===== src/rtl/approx_mul_err_sweeper.sv =====
// Error-characterisation engine for an attached approximate multiplier.
// Walks every operand pair, compares the returned product against an exact
// reference and accumulates error count, max/sum of error distance and the
// first operands that produced the maximum.
//
// state   | meaning
// --------+----------------------------------------------------------
// S_IDLE  | waiting for start; statistics hold their last values
// S_SWEEP | issuing one operand pair per clock from the pair counter
// S_DRAIN | all pairs issued; waiting for the delay line to empty
// S_FIN   | one-clock done pulse, then back to S_IDLE
module approx_mul_err_sweeper #(
    parameter int W       = 8,
    parameter int DUT_LAT = 0
) (
    input  logic             clk,
    input  logic             rst_n,
    input  logic             start,
    input  logic             abort,
    output logic [W-1:0]     dut_a,
    output logic [W-1:0]     dut_b,
    input  logic [2*W-1:0]   dut_prod,
    output logic             busy,
    output logic             done,
    output logic [2*W:0]     err_count,
    output logic [2*W-1:0]   max_ed,
    output logic [4*W-1:0]   sum_ed,
    output logic [W-1:0]     worst_a,
    output logic [W-1:0]     worst_b
);

    localparam int PW = 2 * W;
    localparam int EW = 2 * W + 1;
    localparam int SW = 4 * W;

    typedef enum logic [1:0] {
        S_IDLE  = 2'd0,
        S_SWEEP = 2'd1,
        S_DRAIN = 2'd2,
        S_FIN   = 2'd3
    } state_t;

    state_t state;
    state_t state_nxt;

    logic [PW-1:0]  cnt;
    logic           last_pair;

    // vld_line[0] / op_line[0] are the issue registers; stage DUT_LAT is the
    // one aligned with dut_prod.
    logic [DUT_LAT:0] vld_line;
    logic [PW-1:0]    op_line [0:DUT_LAT];

    logic           issue;
    logic           clear_stats;
    logic           flush;
    logic           upstream_busy;
    logic           sample;

    logic [W-1:0]   samp_a;
    logic [W-1:0]   samp_b;
    logic [PW-1:0]  exact;
    logic [PW-1:0]  ed;

    assign last_pair = (cnt == {PW{1'b1}});

    // State register.
    always_ff @(posedge clk or negedge rst_n) begin
        if (!rst_n) begin
            state <= S_IDLE;
        end else begin
            state <= state_nxt;
        end
    end

    // Next-state logic; abort wins over normal progress while busy.
    always_comb begin
        state_nxt = state;
        case (state)
            S_IDLE: begin
                if (start) begin
                    state_nxt = S_SWEEP;
                end
            end
            S_SWEEP: begin
                if (abort) begin
                    state_nxt = S_IDLE;
                end else if (last_pair) begin
                    state_nxt = S_DRAIN;
                end
            end
            S_DRAIN: begin
                if (abort) begin
                    state_nxt = S_IDLE;
                end else if (!upstream_busy) begin
                    state_nxt = S_FIN;
                end
            end
            S_FIN: begin
                state_nxt = S_IDLE;
            end
            default: begin
                state_nxt = S_IDLE;
            end
        endcase
    end

    // State-decoded outputs and datapath enables.
    always_comb begin
        busy        = (state == S_SWEEP) || (state == S_DRAIN);
        done        = (state == S_FIN);
        issue       = (state == S_SWEEP) && !abort;
        clear_stats = (state == S_IDLE) && start;
        flush       = busy && abort;
    end

    // Entries still travelling towards the sample stage. The last stage is
    // excluded: it is consumed on the same edge that leaves S_DRAIN.
    always_comb begin
        upstream_busy = 1'b0;
        for (int i = 0; i < DUT_LAT; i++) begin
            upstream_busy = upstream_busy | vld_line[i];
        end
    end

    // Operand pair counter: restarts on start, advances once per issued pair.
    always_ff @(posedge clk or negedge rst_n) begin
        if (!rst_n) begin
            cnt <= '0;
        end else if (clear_stats) begin
            cnt <= '0;
        end else if (issue) begin
            cnt <= cnt + PW'(1);
        end
    end

    // Issue registers plus delay line; stage 0 holds its value when not issuing
    // so the multiplier inputs stay put outside the sweep.
    always_ff @(posedge clk or negedge rst_n) begin
        if (!rst_n) begin
            vld_line <= '0;
            for (int i = 0; i <= DUT_LAT; i++) begin
                op_line[i] <= '0;
            end
        end else begin
            if (flush) begin
                vld_line <= '0;
            end else begin
                vld_line[0] <= issue;
                for (int i = 1; i <= DUT_LAT; i++) begin
                    vld_line[i] <= vld_line[i-1];
                end
            end
            if (issue) begin
                op_line[0] <= cnt;
            end
            for (int i = 1; i <= DUT_LAT; i++) begin
                op_line[i] <= op_line[i-1];
            end
        end
    end

    assign dut_a = op_line[0][PW-1:W];
    assign dut_b = op_line[0][W-1:0];

    // Exact reference and absolute error distance for the aligned pair.
    always_comb begin
        samp_a = op_line[DUT_LAT][PW-1:W];
        samp_b = op_line[DUT_LAT][W-1:0];
        exact  = PW'(samp_a) * PW'(samp_b);
        if (dut_prod > exact) begin
            ed = dut_prod - exact;
        end else begin
            ed = exact - dut_prod;
        end
        sample = vld_line[DUT_LAT] && !flush;
    end

    // Statistics accumulation; cleared on start, frozen otherwise.
    always_ff @(posedge clk or negedge rst_n) begin
        if (!rst_n) begin
            err_count <= '0;
            max_ed    <= '0;
            sum_ed    <= '0;
            worst_a   <= '0;
            worst_b   <= '0;
        end else if (clear_stats) begin
            err_count <= '0;
            max_ed    <= '0;
            sum_ed    <= '0;
            worst_a   <= '0;
            worst_b   <= '0;
        end else if (sample) begin
            if (ed != '0) begin
                err_count <= err_count + EW'(1);
            end
            sum_ed <= sum_ed + SW'(ed);
            if (ed > max_ed) begin
                max_ed  <= ed;
                worst_a <= samp_a;
                worst_b <= samp_b;
            end
        end
    end

endmodule


===== config.mk =====
export PLATFORM = ihp-sg13g2
export DESIGN_NAME = approx_mul_err_sweeper
export DESIGN_NICKNAME = d
export VERILOG_FILES = /design/src/rtl/approx_mul_err_sweeper.sv
export SDC_FILE = /design/constraint.sdc
export NUM_CORES = 1
export LEC_CHECK = 0
export BUFFER_PORTS_ARGS = -buffer_cell sg13g2_buf_2
export CORE_MARGIN = 24
export CORE_UTILIZATION = 45
export DETAILED_ROUTE_END_ITERATION = 16
export PLACE_DENSITY = 0.65
export SLEW_MARGIN = 20
export SYNTH_ARGS = -nofsm -noshare
export SYNTH_HDL_FRONTEND = slang
export SYNTH_SLANG_ARGS = --single-unit
export TNS_END_PERCENT = 5

===== constraint.sdc =====
create_clock -name clk -period 5 [get_ports clk]
set_clock_uncertainty 0.15 [all_clocks]
set_input_delay 0.75 -clock clk [delete_from_list [all_inputs] [get_ports clk]]
set_output_delay 0.75 -clock clk [all_outputs]
set_load 0.02 [all_outputs]

======== Word-level counts from Yosys, hierarchy flattened ========
Cells that the tools add are included.
operators by class
  muxes and demuxes ....................... 23
  multiply operators ...................... 1
  equal/unequal tests ..................... 6
  $add $sub $neg .......................... 5
  $lt $le $gt $ge ......................... 2
  reduce and logical (&&, ||, !) cells .... 16
operators by type and width
  cell                   number
  $mux 16                6
  $mux 32                2
  $mux 17                3
  $mux 8                 6
  $add 32x16->32         1
  $gt 16x16->1           2
  $sub 16x16->16         2
  $add 17x1->17 const B  1
  $add 16x1->16 const B  1
  $eq 16x16->1 const B   1
  $mul 8x8->16           1
  $reduce_bool 16->1     1
  $mux 2                 4
  $pmux 2 s4             1
  $reduce_bool 2->1      4
  $reduce_and 2->1       3
  $eq 2x2->1 const B     2
  $logic_and 1x1->1      4
  $ne 3x3->1 const B     1
  $eq 2x1->1 const B     1
  $logic_not 1->1        2
  $logic_not 2->1        1
  $ne 2x2->1 const B     1
  $logic_or 1x1->1       1
  $mux 1                 1
storage, ports and cells
  register bits ........................... 116
  input bits .............................. 20
  word-level logic and storage cells ...... 62
  output and inout port bits .............. 99

======== Depth between registers and ports, before layout ========
Gate-level depths: netlist of the first run.
  depth in word-level cells ............... 7
  mapped depth ............................ 45

======== Worst setup path after synthesis of the first run ========
No wires, ideal clock.
  kind .................................... register -> register
  start point ............................. register op_line[9] in the netlist's numbering
  end point ............................... register sum_ed[28]
  stages on the path, launching flop included .. 45
  arrival time ............................ 4,889 ps
  slack ................................... -162 ps
  library setup time ...................... 123 ps
  clock period less this slack ............ 5,162 ps
  path through ............................ dfrbpq_1 > buf_8 > a22oi_1 > buf_4 > o21ai_1 > xnor2_1 > or3_1 > buf_8 > and2_1 > buf_2 > a221oi_1 > buf_2 > nor4_2 > nor3_2 > o21ai_1 > buf_2 > a221oi_1 > buf_1 > [9 not listed] > nand2_1 > buf_2 > mux2_1 > nand3_1 > o21ai_1 > nand3_1 > a221oi_1 > xor2_1 > buf_4 > a221oi_1 > a21o_1 > or4_1 > buf_2 > a22oi_1 > buf_2 > nand3b_1 > xor2_1 > nor2_2
on the way
  word-level cells in the longest chain between the ends .. 6
  elaborated cells on any way between the ends .. 8
ends and longest elaborated chain
  item                                          RTL line  source
  start: declaration                            52        logic [PW-1:0] op_line [0:DUT_LAT];
  start signal: indexed assignment              158       op_line[i] <= op_line[i-1];
  $mul 8x8->16 *                                170       exact = PW'(samp_a) * PW'(samp_b);
  $sub 16x16->16, or another cell as far along  174       ed = exact - dut_prod;
  $mux 16 *                                     171       if (dut_prod > exact) begin
  $add 32x16->32 *                              197       sum_ed <= sum_ed + SW'(ed);
  $mux 32 *                                     193       end else if (sample) begin
  $mux 32 *                                     187       end else if (clear_stats) begin
  end signal: assignment                        197
  end: declaration                              27        output logic [4*W-1:0] sum_ed,
Mark *: on every way between the ends. The rest lies on a longest branch, timed or not. The select of a mux whose other input is x is not followed.
A chain may end at the register's enable or synchronous reset.

======== Worst setup path in the final report of the first run ========
  start point ............................. register op_line[10] in the netlist's numbering
  end point ............................... register sum_ed[21]
Same word-level chain as after synthesis.

==> flow_summary.yaml, run 1 <==
status:
  violations: "fanout limit, setup timing"
  outcome: "finished, violations left"
sta:
  timing.hold.ws_ns: 0.160
  worst_pin_slew_ns: 0.547
  relSlewSlack_pct: 78.2
  final.period_utilization_pct: 108
  setup_tns_ns: -12.78
  min_period_ns: 5.38
  setup_slack_ns: -0.380
  hold_violations: 0
  max_freq_mhz: 186
  finalSetupViolCount: 52
  fanout_violations: 1
  rsz0062_at_grt: "yes"
  maxSlewViolCount: 0
final_layout:
  fillers: 2794
  regArea_mm2: 0.00570
  layout-drive-gt1-share_pct: 15.0
  final_cells: 2339
  multi_input_area_mm2: 0.0142
  finalNetCount: 2348
  synthToLayoutAreaGrowth_pct: 25.3
  fin_util_pct: 57.5
  diodes: 0
  post-route-cell-area_mm2: 0.0281
route:
  via_per_inst: 5.80
  num_vias: 13600
  antenna_left: 0
  drtIter0Drc: 723
  post_drt_wl_per_cell_um: 22.1
  dr.pass1.iters: 4
  drc_errors: 0
  wl_um: 51700
logic_synthesis:
  syn_area_per_cell_um2: 12.7
  synth_area_leaders: "dfrbpq_1 (25%), xnor2_1 (9.1%), nand2_1 (5.3%), nor2_1 (5.2%), o21ai_1 (4.8%)"
  yosysUniqueCellTypes: 37
  synth_top_area_cell: "dfrbpq_1"
  synth_ff_type: "dfrbpq_1"
  syn_nets: 1785
  synth_warnings: 1
  synth_seq_cells: 116
  synth_area_mm2: 0.0224
  seq_area_frac_synth_pct: 25.3
  synth_top_area_share_pct: 25.3
  synthCells: 1765
worst_setup_path:
  path_max_fanout: 8
  critPathMaxStageDelay_ns: 0.23
  cp-end-kind: "flip-flop"
  path_class: "flip-flop to flip-flop"
  start_kind: "flip-flop"
  required_ns: 5.09
  timing.rr.start: "op_line[10]$_DFFE_PN0P_"
  critPathLaunch: "op_line[10]$_DFFE_PN0P_"
  cpMaxStageDelayCell: "dfrbpq_2"
  ff2ff_path_depth: 39
  crit_arrival_ns: 5.47
pwr:
  power.total_mw: 3.97
  peakVddDrop_mv: 7.08
  powerDensity_mw_per_mm2: 141
  power.leakage_nw: 1460
run:
  max_cap_violations: 0
placed_design:
  post-place-ws_ns: -0.476
  post-dp-hpwl_um: 41500
  place_area_mm2: 0.0257
  place.gp.congestion: 0.524
  portBuffers: 118
  dp.cells: 2205
floorplanning:
  tapCellCount: 0
  start_util_pct: 45.9
  die_w_um: 271
  io_pins: 119
  rows: 58
  dieArea_mm2: 0.0736
  core_region_area_mm2: 0.0489
  die_h_um: 271
cts:
  cts_tree: "done"
  htreeDepth: 5
  cts_buffers: 49
  cts-root-buf: "buf_8"
  max-clock-path-buffers: 3
  cts_sinks: 116
  worstSkewPairLatency_ns: 0.37
  clkTransAtPathRegs_ns: 0.02
global_routing:
  grt.metal4_usage_pct: 0.206
  grt_overflow: 0
  top_usage_layer: "Metal2"
  grt_pass1_vias: 13700
  antenna_found_initial: 0
  grt_max_degree: 17
  metal2_usage_pct: 23.2
  gr-usage-metal3_pct: 14.5
  grt_pass1_wl_um: 83600
  grtUsageTotal_pct: 9.26
worst_hold_path:
  hold_start: "cnt[8]$_DFFE_PN0P_"
  holdPathStages: 2
  min_path_type: "flip-flop to flip-flop"
-- cells in the mapped netlist, drive strengths merged (50+ instances only) --
| cell type | number |
|---|---|
| buf | 223 |
| nor2 | 171 |
| nand2 | 168 |
| xnor2 | 141 |
| o21ai | 118 |
| a21oi | 116 |
| dfrbpq | 116 |
| nand3 | 91 |
| inv | 88 |
| xor2 | 66 |
| a21o | 65 |
| and2 | 52 |
| nand4 | 50 |
-- final cells by class --
class                      count  area share (%)
multi-input combinational   1338            50.4
timing repair buffer         735            22.0
sequential                   116            20.2
clock inverter                12           0.232
clock buffer                  50            5.37
inverter                      88            1.70
-- routing by layer --
metal / routed length, um / vias to the layer above / part of all wire [%]
Metal5: 0 / - / 0
Metal4: 1770 / 0 / 3.4
Metal3: 22100 / 322 / 43
Metal2: 27800 / 6096 / 54
Metal1: - / 7143 / -
-- where the power goes --
part	switching (mW)	internal (mW)	total (mW)
clock	0.385	0.956	1.34
sequential	0.103	1.46	1.57
combinational	0.620	0.442	1.06
total	1.11	2.86	3.97
-- path summary, 6_finish.rpt --
path / endpoint / slack (ns)
min in group asynchronous: sum_ed[28]$_DFFE_PN0P_ / 0.49
min reg2reg: op_line[8]$_DFFE_PN0P_ / 0.16
max in group asynchronous: op_line[14]$_DFFE_PN0P_ / 3.29
max reg2reg: sum_ed[21]$_DFFE_PN0P_ / -0.38
min: op_line[8]$_DFFE_PN0P_ / 0.16
max: sum_ed[21]$_DFFE_PN0P_ / -0.38
-- timing repair --
item | in CTS | in global routing
hold endpoints to repair | 0 | 0
pin swaps | 70 | 53
hold buffers | 0 | 0
gates resized for setup | 37 | 20
setup endpoints to repair | 57 | 62
setup buffers | 45 | 31
-- critical path: cells and delay by family, from the launching register on --
| family | cells | cell delay (ns) |
|---|---|---|
| simple gates | 15 | 1.80 |
| compound gates | 10 | 1.48 |
| buf+inv | 10 | 1.04 |
| xor+xnor | 4 | 0.52 |
| flops | 1 | 0.23 |
-- cells in the final DEF, fill, tap and decap left out, drive strengths merged --
| cell | netlist | final |
|---|---|---|
| buf | 223 | 785 |
| nor2 | 171 | 171 |
| nand2 | 168 | 168 |
| xnor2 | 141 | 141 |
| o21ai | 118 | 118 |
| dfrbpq | 116 | 116 |
| a21oi | 116 | 116 |
| inv | 88 | 100 |
| nand3 | 91 | 91 |
| xor2 | 66 | 66 |
| a21o | 65 | 65 |
| and2 | 52 | 52 |
| nand4 | 50 | 50 |
| nor3 | 48 | 48 |
| a221oi | 42 | 42 |
| mux2 | 34 | 34 |
| a22oi | 28 | 28 |
| nand2b | 28 | 28 |
| or2 | 27 | 27 |
| nor2b | 22 | 22 |
| nor4 | 16 | 16 |
| nand3b | 15 | 15 |
| and3 | 12 | 12 |
| or3 | 11 | 11 |
| and4 | 8 | 8 |
| or4 | 8 | 8 |
| mux4 | 1 | 1 |
-- logic make-up (layout without fill, tap and decap cells) --
logic type	after synthesis	count (layout)	share of synthesized area [%]
XOR/XNOR	207	207	13.4
multiplexers	35	35	2.92
buffers and inverters	311	885	12.3
AND/OR/NAND/NOR	727	727	28.8
flip-flops	116	116	25.3
AO/OA/AOI/OAI	369	369	17.3
-- state kept, by name, summed over array words and instances (netlist names) --
signal,flops
sum_ed,32
state,2
worst_a,8
vld_line,1
op_line,16
worst_b,8
err_count,17
max_ed,16
cnt,16
(Power assumes the default switching activity.)
==> run 2, diff against run 1 <==
--- a/config.mk
+++ b/config.mk
@@ -6,10 +6,9 @@
 export NUM_CORES = 1
 export LEC_CHECK = 0
 export BUFFER_PORTS_ARGS = -buffer_cell sg13g2_buf_2
-export CORE_MARGIN = 24
+export CORE_MARGIN = 22
 export CORE_UTILIZATION = 45
 export DETAILED_ROUTE_END_ITERATION = 16
-export PLACE_DENSITY = 0.65
 export SLEW_MARGIN = 20
 export SYNTH_ARGS = -nofsm -noshare
 export SYNTH_HDL_FRONTEND = slang
==> constraint.sdc (replaced) <==
create_clock -name clk -period 6.7 [get_ports clk]
set_clock_uncertainty 0.15 [all_clocks]
set_input_delay 1.005 -clock clk [delete_from_list [all_inputs] [get_ports clk]]
set_output_delay 1.005 -clock clk [all_outputs]
set_load 0.02 [all_outputs]
==> run 2 against run 1 <==
- the flow finishes with violations (fanout limit)
- via count is 11% lower
- setup slack better by 0.80 ns
- register-to-register slack better by 0.80 ns
- global-route usage is 0.70 points lower
- hold slack better by 0.018 ns
- highest routed layer unchanged
- combinational power is 33% lower
- final cell count is 19% lower
- largest power group unchanged
- clock power is 25% lower
- non-clock buffer count is 436 lower
- sequential share of layout area is 3.2 points higher
- first-iteration DRC count is 5.7% higher
==> flow_summary.yaml, run 2 (synthesized netlist as in run 1, its figures left out) <==
floorplanning:
  core_region_area_mm2: 0.0489
  tapCellCount: 0
  die_w_um: 267
  rows: 58
  io_pins: 119
  die_h_um: 267
  dieArea_mm2: 0.0715
  start_util_pct: 45.9
cts:
  ctsHoldBuffers: 0
  worstSkewPairLatency_ns: 0.37
  htreeDepth: 5
  clkTransAtPathRegs_ns: 0.02
  cts-root-buf: "buf_8"
  cts_sinks: 116
  cts_tree: "done"
  cts_buffers: 49
  max-clock-path-buffers: 3
status:
  outcome: "finished, violations left"
  violations: "fanout limit"
final_layout:
  synthToLayoutAreaGrowth_pct: 7.97
  largest_register: "sum_ed"
  diodes: 0
  top_regs: "sum_ed: 32 flops, err_count: 17 flops"
  layout-drive-gt1-share_pct: 11.2
  layout_commonest_cell: "nand2_1"
  finalNetCount: 1912
  mostFrequentLayoutCells: "nand2_1 (165), buf_1 (164), nor2_1 (161), xnor2_1 (141), buf_2 (130)"
  largest_reg_flops: 32
global_routing:
  antenna_found_initial: 0
  grt_pass1_wl_um: 75000
  grtUsageTotal_pct: 8.56
  grt_pass1_vias: 11900
  grt_max_degree: 17
  grt_overflow: 0
worst_hold_path:
  min_path_type: "flip-flop to flip-flop"
sta:
  fanout_violations: 1
  hold_violations: 0
  min_period_ns: 6.28
  finalSetupViolCount: 0
  setup_slack_ns: 0.418
  relSlewSlack_pct: 77.0
  maxSlewViolCount: 0
  max_freq_mhz: 159
  setup_tns_ns: 0
  final.period_utilization_pct: 93.8
  worst_pin_slew_ns: 0.577
route:
  wl_um: 48000
  wl_metal3_um: 21300
  post_drt_wl_per_cell_um: 25.3
  wl_metal4_um: 1520
  via_per_inst: 6.37
  num_vias: 12100
  drtIter0Drc: 764
  antenna_left: 0
  drc_errors: 0
  dr.pass1.iters: 4
  metal2_length_um: 25200
pwr:
  peakVddDrop_mv: 9.53
  power.total_mw: 2.87
  power.leakage_nw: 1650
  powerDensity_mw_per_mm2: 118
run:
  max_cap_violations: 0
placed_design:
  post-dp-hpwl_um: 38400
  post-place-ws_ns: 0.191
  portBuffers: 118
  place.gp.congestion: 0.535
worst_setup_path:
  crit_arrival_ns: 6.38
  cp-end-kind: "flip-flop"
  path_class: "flip-flop to flip-flop"
  start_kind: "flip-flop"
  cp_common_cell: "buf_1"
  required_ns: 6.80
  critPathMaxStageDelay_ns: 0.26
  cpMaxStageDelayCell: "a221oi_1"
  path_max_fanout: 8
[run 2: cell types whose count changed in the layout (fill, tap and decap cells not counted), moves of 8 or more]
cell | before | now
buf_1 | 502 | 164
buf_2 | 196 | 130
buf_8 | 59 | 38
buf_4 | 12 | 0
a21oi_1 | 102 | 112
a21oi_2 | 14 | 4
nand2_1 | 156 | 165
nand2_2 | 12 | 3
dfrbpq_1 | 108 | 116
dfrbpq_2 | 8 | 0
[run 2: path summary, 6_finish.rpt]
check	from	endpoint	slack, ns	depth (start not counted)
max reg2reg	op_line[10]$_DFFE_PN0P_	sum_ed[23]$_DFFE_PN0P_	0.42	37
max	op_line[10]$_DFFE_PN0P_	sum_ed[23]$_DFFE_PN0P_	0.42	37
min in group asynchronous	rst_n	sum_ed[21]$_DFFE_PN0P_	0.73	1
min reg2reg	err_count[6]$_DFFE_PN0P_	err_count[6]$_DFFE_PN0P_	0.18	2
min	err_count[6]$_DFFE_PN0P_	err_count[6]$_DFFE_PN0P_	0.18	2
max in group asynchronous	rst_n	worst_a[2]$_DFFE_PN0P_	4.35	6
[run 2: metal layers]
metal   share of wire [%]  track usage (%)
Metal5                  0                0
Metal3                 44             13.7
Metal2                 52             21.2
Metal4                3.2            0.102
[run 2: timing repair]
item	4_1_cts	5_1_grt
setup endpoints to repair	0	49
setup buffers	0	46
gates resized for setup	0	2
[run 2: layout make-up]
| cell class | count | area [um^2] |
|---|---|---|
| fillers | 3004 | 24700 |
| clock inverters | 12 | 65.3 |
| multi-input cells | 1338 | 14000 |
| inverters | 88 | 479 |
| clock buffers | 49 | 1500 |
| flip-flops and latches | 116 | 5680 |
| repair buffers | 299 | 2490 |
[run 2: power breakdown]
part	switching (mW)	internal [mW]	total, mW
clock	0.286	0.712	0.999
sequential	0.0727	1.09	1.16
combinational	0.434	0.273	0.707
[run 2: metrics by stage]
step | std cells | util (%) | hold WS (ns) | cell area (um^2)
finish | 1902 | 49.5 | 0.178 | 24200
global placement | 1795 | 45.5 | 0.160 | 22300
floorplan | 1765 | - | 0.132 | 22400
detailed placement | 1795 | 45.5 | 0.174 | 22300
CTS | 1856 | 48.7 | 0.181 | 23800
global route | 1902 | 49.5 | 0.182 | 24200
[run 2: worst max-delay path: cells and delay by family, from the launching register on]
kind                      cells  cell delay (ns)
and+or+nand+nor              12             1.62
buffers and inverters         8             1.41
AOI/OAI and AO/OA             8             1.20
xor gates and xnor gates      7             1.12
muxes                         2             0.42
DFF                           1             0.25
==> run 3, diff against run 2 <==
--- a/config.mk
+++ b/config.mk
@@ -5,10 +5,12 @@
 export SDC_FILE = /design/constraint.sdc
 export NUM_CORES = 1
 export LEC_CHECK = 0
+export ABC_AREA = 1
 export BUFFER_PORTS_ARGS = -buffer_cell sg13g2_buf_2
 export CORE_MARGIN = 22
 export CORE_UTILIZATION = 45
 export DETAILED_ROUTE_END_ITERATION = 16
+export HOLD_SLACK_MARGIN = 0.12
 export SLEW_MARGIN = 20
 export SYNTH_ARGS = -nofsm -noshare
 export SYNTH_HDL_FRONTEND = slang
==> run 3 against run 2 <==
- maximum frequency up 5.2%
- the flow still finishes with violations (fanout limit)
- total power rose by 30%
- highest routed layer is now Metal5
- register-to-register slack better by 0.31 ns
- die area down 21%
- final cell count is 15% lower
- design area down 20%
- clock power barely moved
- setup slack improved by 0.31 ns
- sequential share of layout area rose by 5.8 points
==> flow_summary.yaml, run 3 <==
worst_setup_path:
  critPathMaxStageDelay_ns: 0.23
  path_class: "flip-flop to flip-flop"
  cp-end-kind: "flip-flop"
  required_ns: 6.77
  start_kind: "flip-flop"
  path_max_fanout: 8
  crit_arrival_ns: 6.05
  cpMaxStageDelayCell: "dfrbpq_1"
  cp_common_cell: "nand2_1"
logic_synthesis:
  synth_warnings: 1
  synthSimpleGateAreaFrac_pct: 36.4
  synth_comb_area_leader: "simple AND/OR/NAND/NOR gates"
  synth_ff_type: "dfrbpq_1"
  seq_area_frac_synth_pct: 33.6
  synth-compound-area-share_pct: 11.5
  synth_top_area_cell: "dfrbpq_1"
  yosys-top-cells-count: "nand2_1 (314), inv_1 (179), nor2_1 (177)"
  synth-xor-area-share_pct: 8.84
  synth_top_area_share_pct: 33.6
  syn_area_per_cell_um2: 11.9
  yosysUniqueCellTypes: 33
  synth_area_leaders: "dfrbpq_1 (34%), nand2_1 (13%), nor2_1 (7.6%), inv_1 (5.8%), xnor2_1 (5.7%)"
  syn_nets: 1437
  yosysMostFrequentCell: "nand2_1"
  synth_seq_cells: 116
  synth.area.mux_share_pct: 0.215
  synthCells: 1417
  synth_area_mm2: 0.0169
cts:
  cts_tree: "done"
  worstSkewPairLatency_ns: 0.37
  clkTransAtPathRegs_ns: 0.03
  htreeDepth: 5
  cts_buffers: 49
  cts_sinks: 116
  max-clock-path-buffers: 3
  cts-root-buf: "buf_8"
  ctsHoldBuffers: 0
sta:
  maxSlewViolCount: 0
  rsz0062_at_grt: "no"
  worst_pin_slew_ns: 0.614
  hold_violations: 0
  min_period_ns: 5.97
  fanout_violations: 1
  max_freq_mhz: 167
  timing.hold.ws_ns: 0.141
  finalSetupViolCount: 0
  setup_tns_ns: 0
  relSlewSlack_pct: 75.5
  final.period_utilization_pct: 89.1
final_layout:
  largest_reg_flops: 32
  post-route-cell-area_mm2: 0.0195
  layout_commonest_cell: "nand2_1"
  finalNetCount: 1622
  fillers: 2291
  mostFrequentLayoutCells: "nand2_1 (314), inv_1 (191), nor2_1 (177), buf_2 (118), dfrbpq_1 (116)"
  fin_util_pct: 52.2
  diodes: 0
  top_regs: "sum_ed: 32 flops, err_count: 17 flops"
  synthToLayoutAreaGrowth_pct: 15.0
  largest_register: "sum_ed"
  layout-drive-gt1-share_pct: 14.6
global_routing:
  grt_max_degree: 17
  grt_pass1_wl_um: 57700
  grt_overflow: 0
  grt_pass1_vias: 9310
  antenna_found_initial: 0
  grtUsageTotal_pct: 8.43
floorplanning:
  rows: 51
  die_h_um: 238
  die_w_um: 238
  dieArea_mm2: 0.0566
  core_region_area_mm2: 0.0373
  tapCellCount: 0
  start_util_pct: 45.4
  io_pins: 119
route:
  wl_metal3_um: 15900
  num_vias: 9210
  antenna_left: 0
  post_drt_wl_per_cell_um: 22.2
  via_per_inst: 5.71
  wl_um: 35800
  wl_metal4_um: 1100
  dr.pass1.iters: 4
  metal2_length_um: 18800
  drtIter0Drc: 413
  drc_errors: 0
pwr:
  p_sw_mw: 1.36
  power.leakage_nw: 1200
  clockPowerShare_pct: 26.8
  switching_share_pct: 36.4
  power.total_mw: 3.74
  powerDensity_mw_per_mm2: 192
  power.internal_mw: 2.38
  power_frac_comb_pct: 41.1
  peakVddDrop_mv: 2.98
  sequentialPowerShare_pct: 32.1
status:
  violations: "fanout limit"
  outcome: "finished, violations left"
placed_design:
  place_area_mm2: 0.0179
  place.gp.congestion: 0.528
  portBuffers: 118
  post-dp-hpwl_um: 29400
run:
  max_cap_violations: 0
worst_hold_path:
  min_path_type: "flip-flop to flip-flop"
## run 3: changes by cell type after synthesis, sizes merged, moves of 37 or more
cell,before,now
nand4,50,3
a21o,65,8
nand2,168,351
a221oi,42,5
inv,88,187
a21oi,116,74
xnor2,141,66
and2,52,14
buf,223,47
## run 3: metrics by stage
| step | worst slack, ns | cells |
|---|---|---|
| after floorplan | 2.09 | 1417 |
| after global placement | 0.715 | 1550 |
| after detailed placement | 0.490 | 1550 |
| after CTS | 0.458 | 1611 |
| after global routing | 0.0473 | 1612 |
| final | 0.728 | 1612 |
## run 3: area by class of cell
type / instances / area [um^2] / area share (%)
Multi-Input combinational cell: 1067 / 9640 / 49.6
Clock buffer: 49 / 1500 / 7.73
Inverter: 187 / 1030 / 5.31
Clock inverter: 12 / 65.3 / 0.336
Timing Repair Buffer: 181 / 1530 / 7.85
Sequential cell: 116 / 5680 / 29.2
## run 3: worst max-delay path, delay by kind of cell, from the launching register on
kind	cells	cell delay, ns
simple gates	26	2.39
buf+inv	9	1.38
xor+xnor	7	0.99
compound gates	6	0.71
flops	1	0.23
## run 3: power groups by stage
| stage | sequential (mW) | combinational [mW] | clock (mW) |
|---|---|---|---|
| floorplan | 1.25 | 1.11 | 0 |
| global placement | 1.20 | 1.50 | 0 |
| detailed placement | 1.21 | 1.53 | 0 |
| CTS | 1.20 | 1.54 | 1.01 |
| global route | 1.21 | 1.73 | 1.05 |
| finish | 1.20 | 1.54 | 1.00 |
## run 3: final timing paths
path	depth (start not counted)	from	slack, ns	end
max	48	op_line[8]$_DFFE_PN0P_	0.73	worst_a[6]$_DFFE_PN0P_
min in group asynchronous	1	rst_n	0.74	max_ed[1]$_DFFE_PN0P_
min reg2reg	2	worst_a[3]$_DFFE_PN0P_	0.14	worst_a[3]$_DFFE_PN0P_
min	2	worst_a[3]$_DFFE_PN0P_	0.14	worst_a[3]$_DFFE_PN0P_
max in group asynchronous	5	rst_n	4.67	worst_b[5]$_DFFE_PN0P_
max reg2reg	48	op_line[8]$_DFFE_PN0P_	0.73	worst_a[6]$_DFFE_PN0P_
## run 3: routing by layer
| layer | part of all wire, % | vias to the layer above | global-route usage [%] |
|---|---|---|---|
| Metal1 | - | 4900 | - |
| Metal3 | 44 | 168 | 13.6 |
| Metal2 | 53 | 4140 | 20.8 |
| Metal5 | 0.022 | - | 0 |
| Metal4 | 3.1 | 2 | 0.168 |
## run 3: timing repair
action                                  4_1_cts  5_1_grt
endpoints found under the setup margin        0       17
resized for setup                             0        1
setup buffers                                 0        1
## run 3: logic make-up after synthesis
logic type,Yosys count
xor+xnor,103
compound gates,204
mux,2
buf+inv,234
simple gates,758
flops,116
